**src/rtl/sc_et_counter.sv**
```systemverilog
`default_nettype none
// ============================================================================
// Module   : sc_et_counter
// Purpose  : Counts the ones in a stochastic bitstream of up to N = 2**WIDTH
//            bits and decides whether the count exceeds a threshold.
//            When SC_ET_EARLY_TERM_EN is defined, evaluation stops as soon
//            as the outcome is certain (HI / LO early termination).
//            Otherwise every evaluation consumes exactly N bits.
// Revision : 1.0 - initial release
// ============================================================================
module sc_et_counter #(
    parameter int WIDTH          = 8,
    parameter int THRESH_DEFAULT = 0
) (
    input  logic             clk,
    input  logic             rst,
    input  logic             start,
    input  logic [WIDTH:0]   thresh,
    input  logic             x,
    output logic             busy,
    output logic             done_valid,
    input  logic             done_ready,
    output logic             decision,
    output logic [WIDTH:0]   ones,
    output logic [WIDTH:0]   cycles,
    output logic             early
);

    // One guard bit above the WIDTH+1 counters keeps every sum from wrapping
    localparam int              c_AW = WIDTH + 2;
    localparam logic [c_AW-1:0] c_N  = {2'b01, {WIDTH{1'b0}}};

    localparam logic [1:0] c_S_IDLE = 2'd0;
    localparam logic [1:0] c_S_RUN  = 2'd1;
    localparam logic [1:0] c_S_DONE = 2'd2;

    logic [1:0]      r_state;
    logic [1:0]      w_state_nxt;
    logic [WIDTH:0]  r_ones;
    logic [WIDTH:0]  r_cycles;
    logic [WIDTH:0]  r_thr;
    logic            r_decision;
    logic            r_early;

    logic [c_AW-1:0] w_ones_n;
    logic [c_AW-1:0] w_cyc_n;
    logic [c_AW-1:0] w_thr_ext;
    logic            w_hi;
    logic            w_full;
    logic            w_term;
    logic            w_early;
    logic            w_accept;

    assign w_ones_n  = {1'b0, r_ones} + {{(c_AW-1){1'b0}}, x};
    assign w_cyc_n   = {1'b0, r_cycles} + {{(c_AW-1){1'b0}}, 1'b1};
    assign w_thr_ext = {1'b0, r_thr};
    assign w_hi      = (w_ones_n > w_thr_ext);
    assign w_full    = (w_cyc_n == c_N);
    assign w_accept  = (r_state == c_S_IDLE) && start;

`ifdef SC_ET_EARLY_TERM_EN
    logic w_lo;
    // LO: even if every remaining bit were a one the count could not pass thr
    assign w_lo    = ((w_ones_n + (c_N - w_cyc_n)) <= w_thr_ext);
    assign w_term  = w_hi | w_lo | w_full;
    assign w_early = (w_cyc_n < c_N);
`else
    assign w_term  = w_full;
    assign w_early = 1'b0;
`endif

    always_ff @(posedge clk or posedge rst) begin
        if (rst) begin
            r_state <= c_S_IDLE;
        end else begin
            r_state <= w_state_nxt;
        end
    end

    always_comb begin
        w_state_nxt = r_state;
        case (r_state)
            c_S_IDLE: if (start)      w_state_nxt = c_S_RUN;
            c_S_RUN:  if (w_term)     w_state_nxt = c_S_DONE;
            c_S_DONE: if (done_ready) w_state_nxt = c_S_IDLE;
            default:                  w_state_nxt = c_S_IDLE;
        endcase
    end

    // Decision equals the HI test in every termination case, including FULL
    always_ff @(posedge clk or posedge rst) begin
        if (rst) begin
            r_ones     <= '0;
            r_cycles   <= '0;
            r_thr      <= (WIDTH+1)'(THRESH_DEFAULT);
            r_decision <= 1'b0;
            r_early    <= 1'b0;
        end else if (w_accept) begin
            r_ones     <= '0;
            r_cycles   <= '0;
            r_thr      <= thresh;
            r_decision <= 1'b0;
            r_early    <= 1'b0;
        end else if (r_state == c_S_RUN) begin
            r_ones   <= w_ones_n[WIDTH:0];
            r_cycles <= w_cyc_n[WIDTH:0];
            if (w_term) begin
                r_decision <= w_hi;
                r_early    <= w_early;
            end
        end
    end

    assign busy       = (r_state == c_S_RUN);
    assign done_valid = (r_state == c_S_DONE);
    assign decision   = r_decision;
    assign ones       = r_ones;
    assign cycles     = r_cycles;
    assign early      = r_early;

endmodule
`default_nettype wire

```
**config.mk**
```make
export PLATFORM = ihp-sg13g2
export DESIGN_NAME = sc_et_counter
export DESIGN_NICKNAME = d
export VERILOG_FILES = /design/src/rtl/sc_et_counter.sv
export SDC_FILE = /design/constraint.sdc
export NUM_CORES = 1
export LEC_CHECK = 0
export ABC_AREA = 1
export BUFFER_PORTS_ARGS = -buffer_cell sg13g2_buf_2
export CORE_UTILIZATION = 58
export DETAILED_ROUTE_END_ITERATION = 10
export PLACE_DENSITY_LB_ADDON = 0.15
export SYNTH_ARGS = -nofsm -noshare
export SYNTH_HDL_FRONTEND = slang
export SYNTH_SLANG_ARGS = --single-unit
```
**constraint.sdc**
```tcl
create_clock -name clk -period 2.7 [get_ports clk]
set_input_delay 0.27 -clock clk [delete_from_list [all_inputs] [get_ports clk]]
set_output_delay 0.27 -clock clk [all_outputs]
set_load 0.005 [all_outputs]
```
After elaboration in Yosys (flattened, before gate mapping)
Cells that the tools add are included.
W data, S select, Z words.
- memories kept: 0
- word-level logic and storage cells: 35
- latch bits: 0
- register bits: 31
- RAM bits: 0
- ROM bits: 0
- output and inout port bits: 22
- input port bits: 14
- add/subtract/negate cells: 2
- shifts and indexed selects: 0
- equal/unequal tests: 6
- mux-type cells: 14
- multiply operators: 0
- order comparisons: 1
- bitwise gates (word level): 0
- reductions and logical operators: 6
- divide/modulo/power cells: 0
- operators by type and width (kind ; number):
    $mux W9 ; 4
    $add A9 B1 Y10 ; 1
    $add A9 B1 Y10 const B ; 1
    $eq A10 B9 Y1 const B ; 1
    $gt A10 B9 Y1 ; 1
    $mux W1 ; 6
    $mux W2 ; 3
    $pmux W2 S3 ; 1
    $ne A2 B1 Y1 const B ; 2
    $reduce_bool A2 Y1 ; 2
    $reduce_and A3 Y1 ; 1
    $eq A2 B1 Y1 const B ; 1
    $eq A2 B2 Y1 const B ; 1
    $logic_not A2 Y1 ; 1
    $ne A2 B2 Y1 const B ; 1
    $reduce_and A2 Y1 ; 1
    $logic_and A1 B1 Y1 ; 1

Longest topological paths before layout
Gate-level depths: netlist (run 1).
- word-level depth: 5
- gate-level depth with buffers: 14
- gate-level depth less buffers: 14

Worst setup path after synthesis (run 1)
Ideal clock, no wire load.
- path kind: input to register
- start: input x
- end: register r_decision, in the netlist decision
- library setup time: 0.123 ns
- path slack: 1.556 ns
- data arrival time: 1.021 ns
- stages on the path: 10
- required time: 2.577 ns
- path buffers: 0
- cells stage by stage: nand2_2 -> nor3_2 -> nand3_1 -> nor2_2 -> nand3_1 -> inv_1 -> nor2_2 -> a22oi_1 -> nand2_1 -> a21oi_2
- word-level cells in the longest chain between the ends: 5
- ends and longest elaborated chain (item ; RTL line ; text):
    from (decl) ; 19 ; input logic x,
    $add A9 B1 Y10 ; 54 ; assign w_ones_n = {1'b0, r_ones} + {{(c_AW-1){1'b0}}, x};
    $gt A10 B9 Y1 ; 57 ; assign w_hi = (w_ones_n > w_thr_ext);
    $mux W1 ; 107 ; if (w_term) begin
    $mux W1 ; 104 ; end else if (r_state == c_S_RUN) begin
    $mux W1 ; 98 ; end else if (w_accept) begin
    to (signal assigned) ; 108 ; r_decision <= w_hi;
    to (decl) ; 42 ; logic r_decision;
No other way between the ends. The select of a mux whose other input is x is not followed.
A chain may end at the register's enable or synchronous reset.

Worst setup path after layout (run 1)
- start: register r_ones[0], in the netlist ones[0]
- end: register r_decision, in the netlist decision
- word-level cells in the longest chain between the ends: 5
- ends and longest elaborated chain (item ; RTL line ; text):
    from (decl) ; 39 ; logic [WIDTH:0] r_ones;
    from (signal assigned) ; 105 ; r_ones <= w_ones_n[WIDTH:0];
    $add A9 B1 Y10 ; 54 ;
    $gt A10 B9 Y1 ; 57 ;
    $mux W1 ; 107 ;
    $mux W1 ; 104 ;
    $mux W1 ; 98 ;
No other way between the ends. The select of a mux whose other input is x is not followed.

==> flow_summary_export.csv, run 1 <==
group,metric,value,unit
status,status,"finished, final reports clean",
clock_network,postCtsSetupBuffers,0,
cells_and_area,multi_input_area,1160,um^2
timing,skew,0.00631,ns
synth,ys_ff_latch,30,
cells_and_area,insertedDiodeCount,0,
setup_path,crit_buf_inv,1,
timing,drv_fanout,0,
power,p_int,1.04,mW
floorplanning,initial_core_util,63.1,%
placed_design,post-dp-hpwl,4020,um
timing,fmax,0.754,GHz
floorplanning,placement_rows,17,
power,p_leak,93.4,nW
setup_path,crit_end,"decision",
global_route,grt_pass1_vias,1352,
route,first_pass_iters,4,
setup_path,cp.depth,10,
placed_design,dp.cells,220,
power,power_density,439,nW/um^2
clock_network,path_clk_slew,0.05,ns
timing,setup_viol,0,
setup_path,arrival,1.44,ns
setup_path,crit_type,"reg2reg",
placed_design,gp_congestion,0.510,
route,drtIter0Drc,105,
clock_network,cts_tree,"done",
synth,syn_inst,181,
route,wl_per_cell,21.8,um
clock_network,htreeDepth,3,
setup_path,end_kind,"flip-flop",
floorplanning,dieArea,10900,um^2
timing,worst_pin_slew,0.231,ns
synth,seq_area_frac_synth,52.8,%
route,routed_via_density,5.85,
power,pwr-share-comb,25.4,%
clock_network,clock-sinks,30,
flow_run,drv_cap,0,
power,ir_worst_vdd,0.00262,V
cells_and_area,final_cell_mix,"buf_2, nand2_1, dfrbpq_1",
cells_and_area,layout-drive-gt1-share,24.7,%
setup_path,r2r_end,"decision",
route,drc,0,
timing,hold_violations,0,
route,routed_wl,5030,um
cells_and_area,instances_no_fill,231,
timing,slew_headroom,90.8,%
power,p_sw_share,26.4,%
global_route,grt_first_pass_wirelength,8200,um
route,vias,1352,
hold_path,hp-class,"in2reg",
floorplanning,die-height,104,um
power,p_switching,0.372,mW
cells_and_area,area_delta_synth_final,15.4,%
setup_path,rrSetupSlack,1.37,ns
clock_network,cts_resized,0,
power,power_frac_seq,63.0,%
setup_path,required,2.82,ns
cells_and_area,seq_area,1470,um^2
clock_network,clk_latency,0.23,ns
timing,slew_violations,0,
setup_path,startpoint,"ones[0]",
timing,post-route-period-util,49.1,%
clock_network,numCtsBuffers,9,
setup_path,cpPeakStageDelay,0.24,ns
floorplanning,ios,36,
setup_path,path_delay_family,"simple AND/OR/NAND/NOR gates",
setup_path,slowest_stage,"dfrbpq_1",
synth,ys_types,26,
setup_path,crit_chain,"nand2_2 -> nor3_2 -> nand3_1 -> nor2_2 -> nand3_1 -> inv_1 -> nor2_2 -> a22oi_1 -> nand2_1 -> a21oi_2",
cells_and_area,layout_commonest_cell,"buf_2",
route,ant_nets,0,
synth,yosys_warnings,1,
setup_path,startpoint_type,"flip-flop",
setup_path,critPathMaxFanout,5,
cells_and_area,nNetsFinal,245,
timing,rsz0062_at_grt,"false",
timing,timing.final.crit_period,1.33,ns
synth,syn_nets,195,
synth,netlist_area,2780,um^2
clock_network,holdBufCountCts,0,
global_route,track_usage,7.05,%
clock_network,cts-root-buf,"buf_2",
placed_design,io_buffers,34,
floorplanning,core_region_area,4410,um^2
synth,synth.avg_cell_area,15.4,um^2
global_route,grt_max_degree,9,
cells_and_area,fillCellCount,207,
power,p_clk_share,11.6,%
floorplanning,taps,0,
setup_path,r2r_cells,10,
timing,tns,0,ns
clock_network,clk_path_buf_depth,2,
global_route,antenna_found_initial,0,
global_route,overflow,0,
floorplanning,die_x,104,um
setup_path,worstReg2RegStart,"ones[0]",
==> area by class of cell <==
cell class	count	area share [%]
flip-flops and latches	30	45.7
repair buffers	43	11.6
inverters	20	3.56
clock inverters	2	0.339
clock buffers	9	2.54
tie cells	1	0.226
multi-input cells	126	36.0
==> synthesized netlist by cell type <==
master | count | area share, %
nor2b_2 | 1 | 0.46
a21o_1 | 1 | 0.46
nand4_1 | 2 | 0.78
nor3_1 | 6 | 2.0
a22oi_1 | 2 | 0.78
nand3b_1 | 1 | 0.46
o21ai_1 | 12 | 3.9
inv_1 | 19 | 3.7
mux2_1 | 6 | 3.9
xor2_1 | 1 | 0.52
nand2b_1 | 4 | 1.3
nor2b_1 | 4 | 1.3
dfrbpq_1 | 30 | 53
nand2_2 | 4 | 1.6
nor2_1 | 19 | 5.0
nor3_2 | 1 | 0.59
nor2_2 | 6 | 2.3
nand2_1 | 36 | 9.4
a21oi_1 | 11 | 3.6
buf_1 | 3 | 0.78
buf_4 | 1 | 0.52
tielo | 1 | 0.26
nand3_1 | 7 | 2.3
or3_1 | 1 | 0.46
a21oi_2 | 1 | 0.52
inv_4 | 1 | 0.39
==> how the worst min path moves through the flow <==
stage          cells past startpoint    endpoint       start  slack [ns]
2_1_floorplan                      2    r_thr[3]    r_thr[3]        0.28
3_3_place_gp                       2   cycles[7]   cycles[7]        0.28
3_5_place_dp                       2   cycles[7]   cycles[7]        0.30
4_1_cts                            3  r_state[1]  done_ready        0.21
5_1_grt                            2    r_thr[8]   thresh[8]        0.19
6_report                           3  r_state[1]  done_ready        0.22
==> state kept, by name, indices dropped and copies added, names as in the netlist <==
signal / flops
r_thr: 9
cycles: 9
r_state: 2
decision: 1
ones: 9
==> per-stage QoR <==
stage,area [um^2],utilization (%),hold slack [ns],worst slack [ns],total power [mW]
2_1_floorplan,2780,-,0.279,1.56,1.10
3_3_place_gp,3120,70.8,0.284,1.40,1.23
3_5_place_dp,3120,70.8,0.300,1.27,1.26
4_1_cts,3210,72.9,0.207,1.36,1.42
5_1_grt,3210,72.9,0.190,1.22,1.50
6_report,3210,72.9,0.218,1.37,1.41
==> cell families (layout without fill, tap and decap cells) <==
group                     Yosys count  in the layout  share of synthesized area, %
AOI/OAI and AO/OA                  27             27                          9.25
xor gates and xnor gates            1              1                         0.522
buffers and inverters              24             74                          5.41
DFF                                30             30                          52.8
muxes                               6              6                          3.91
other                               1              1                         0.261
and+or+nand+nor                    92             92                          27.8
==> worst register-to-register path, stage by stage, from the launching register on <==
cell      delay (ns)
dfrbpq_1        0.24
nand2_2         0.09
nor3_2          0.11
nand3_1         0.16
nor2_2          0.09
nand3_1         0.15
inv_1           0.08
nor2_2          0.05
a22oi_1         0.10
nand2_1         0.09
a21oi_2         0.06
==> power by group through the flow <==
stage	logic [mW]	registers, mW	clock network (mW)
3_3_place_gp	0.346	0.889	0
2_1_floorplan	0.227	0.877	0
6_report	0.359	0.888	0.164
3_5_place_dp	0.359	0.896	0
5_1_grt	0.402	0.903	0.193
4_1_cts	0.361	0.889	0.171
==> per-layer routing <==
layer / GRT usage (%) / wire length (um) / vias to the layer above
Metal3: 9.65 / 2040 / 52
Metal1: - / - / 705
Metal2: 19.5 / 2660 / 593
Metal4: 0.359 / 332 / 2
Metal5: 0 / 4 / -
No activity file was read; power rests on OpenSTA's default activity.
==> inputs of run 2 (changes only) <==
Settings changed: ABC_AREA 1 to 0, CORE_UTILIZATION 58 to 50.
Clock period 2.7 ns to 1.2 ns, I/O delays scaled along.
==> run 2 against run 1 <==
Against the previous run:
- worst setup slack worse by 1.3 ns
- flip-flop and latch count stayed put
- non-clock buffer count is 24 higher
- synthesized cell count is 13% higher
- combinational power grew to 2.6 times the previous value
- count of clock-buffer cells in the layout stayed put
- critical path depth is 3 lower
- hold slack worse by 0.16 ns
- critical path type unchanged
- largest cell class unchanged
- highest routed layer unchanged
==> flow_summary_export.csv, run 2 <==
group,metric,value,unit
floorplanning,die_x,114,um
status,status,"finished, final reports clean",
timing,tns,0,ns
power,ir_worst_vdd,0.00734,V
timing,hold_ws,0.0600,ns
route,first_pass_iters,4,
power,power_density,920,nW/um^2
synth,synthMostInstantiatedCell,"o21ai_1",
global_route,grt_pass1_vias,1672,
route,wl_metal4,438,um
placed_design,place_ws,0.0664,ns
synth,synth-xor-area-share,2.82,%
synth,synth_compound_area_share,16.8,%
timing,worst_pin_slew,0.251,ns
cells_and_area,layout_commonest_cell,"buf_2",
route,ant_nets,0,
clock_network,holdBufCountCts,0,
synth,synth.avg_cell_area,15.1,um^2
cells_and_area,nNetsFinal,284,
setup_path,critPathMaxFanout,6,
route,metal3_length,2600,um
route,wl_per_cell,22.9,um
synth,syn_inst,205,
setup_path,required,1.30,ns
cells_and_area,area_delta_synth_final,19.1,%
clock_network,clk_latency,0.22,ns
global_route,grt_max_degree,9,
route,vias,1684,
route,drc,0,
clock_network,cts-root-buf,"buf_4",
floorplanning,placement_rows,20,
floorplanning,dieArea,12900,um^2
synth,synthFlopType,"dfrbpq_1",
timing,drv_fanout,0,
timing,rsz0062_at_grt,"true",
route,drt-metal2-wl,3140,um
timing,hold_violations,0,
global_route,grt_first_pass_wirelength,9870,um
synth,synthTopCellsByArea,"dfrbpq_1, o21ai_1, nand2_1",
route,routed_wl,6180,um
synth,netlist_area,3090,um^2
setup_path,arrival,1.24,ns
clock_network,clock-sinks,30,
synth,synthMuxAreaShare,2.35,%
global_route,overflow,0,
synth,yosysTopAreaCell,"dfrbpq_1",
setup_path,end_kind,"flip-flop",
setup_path,rrSetupSlack,0.06,ns
floorplanning,core_region_area,5910,um^2
synth,seq_area_frac_synth,47.5,%
route,drtIter0Drc,108,
floorplanning,taps,0,
clock_network,numCtsBuffers,9,
timing,skew,0.00642,ns
cells_and_area,final_cell_mix,"buf_2, o21ai_1, buf_1",
clock_network,cts_tree,"done",
placed_design,gp_congestion,0.484,
cells_and_area,insertedDiodeCount,0,
timing,worst_slack,0.0607,ns
timing,fmax,0.878,GHz
cells_and_area,layout-drive-gt1-share,18.9,%
setup_path,crit_type,"reg2reg",
flow_run,drv_cap,0,
synth,ys_ff_latch,30,
synth,syn_nets,219,
synth,synth_comb_area_leader,"simple AND/OR/NAND/NOR gates",
timing,timing.final.crit_period,1.14,ns
power,p_leak,153,nW
clock_network,clk_path_buf_depth,2,
floorplanning,ios,36,
power,finalPower,3.39,mW
floorplanning,die-height,114,um
timing,slew_headroom,90.0,%
global_route,track_usage,7.08,%
placed_design,post-dp-hpwl,4730,um
clock_network,path_clk_slew,0.04,ns
global_route,antenna_found_initial,0,
synth,synth_top_area_share,47.5,%
clock_network,htreeDepth,3,
synth,ys_top_cells_by_count,"o21ai_1, dfrbpq_1, nand2_1, nor2_1, inv_1",
hold_path,hp-class,"in2reg",
timing,post-route-period-util,94.9,%
setup_path,startpoint_type,"flip-flop",
synth,yosys_warnings,1,
timing,slew_violations,0,
route,routed_via_density,6.24,
cells_and_area,fin_util,62.3,%
timing,setup_viol,0,
floorplanning,initial_core_util,52.3,%
synth,yosys.area_share.simple,23.4,%
synth,ys_types,27,
placed_design,io_buffers,34,
==> run 2: layout make-up <==
class	instances	area, um^2
repair buffers	67	573
flip-flops and latches	30	1470
clock buffers	9	131
inverters	16	87.1
multi-input cells	145	1400
tie cells	1	7.26
clock inverters	2	10.9
fillers	342	2230
==> run 2: through the flow <==
step                area [um^2]  cells
floorplan                  3090    205
global placement           3490    252
CTS                        3630    263
detailed placement         3490    252
global route               3690    270
finish                     3690    270
==> run 2: routing by layer <==
metal / global-route usage [%] / vias up / part of all wire [%]
Metal2: 18.1 / 757 / 51
Metal5: 0 / - / 0.049
Metal1: - / 856 / -
Metal4: 0.863 / 4 / 7.1
Metal3: 10.4 / 67 / 42
==> run 2: cell families (layout without fill, tap and decap cells) <==
logic type                count (synthesis)  in the layout
AOI/OAI and AO/OA                        52             52
buffers and inverters                    29             94
other                                     1              1
xor gates and xnor gates                  6              6
DFF                                      30             30
muxes                                     4              4
and+or+nand+nor                          83             83
==> run 2: worst max-delay path, stage by stage (launching register included) <==
cell and delay (ns):
dfrbpq_2 0.19, and4_2 0.20, and2_2 0.15, nand2_2 0.07, a221oi_1 0.17, buf_1 0.11, a21oi_1 0.06, a21oi_1 0.08
==> run 2: power breakdown <==
group	total, mW	switching [mW]	internal (mW)
combinational	0.943	0.534	0.409
sequential	1.93	0.134	1.80
clock	0.515	0.236	0.278
==> run 2: timing repair <==
action | in CTS | in global routing
gates resized for setup | 0 | 3
setup buffers | 0 | 7
endpoints found under the setup margin | 0 | 2
==> run 2: worst paths after layout <==
check | endpoint | cells past startpoint | from
min in group asynchronous | ones[0] | 2 | rst
min | r_thr[2] | 3 | thresh[2]
min reg2reg | cycles[8] | 1 | cycles[8]
max | decision | 7 | ones[1]
max in group asynchronous | cycles[7] | 4 | rst
max reg2reg | decision | 7 | ones[1]
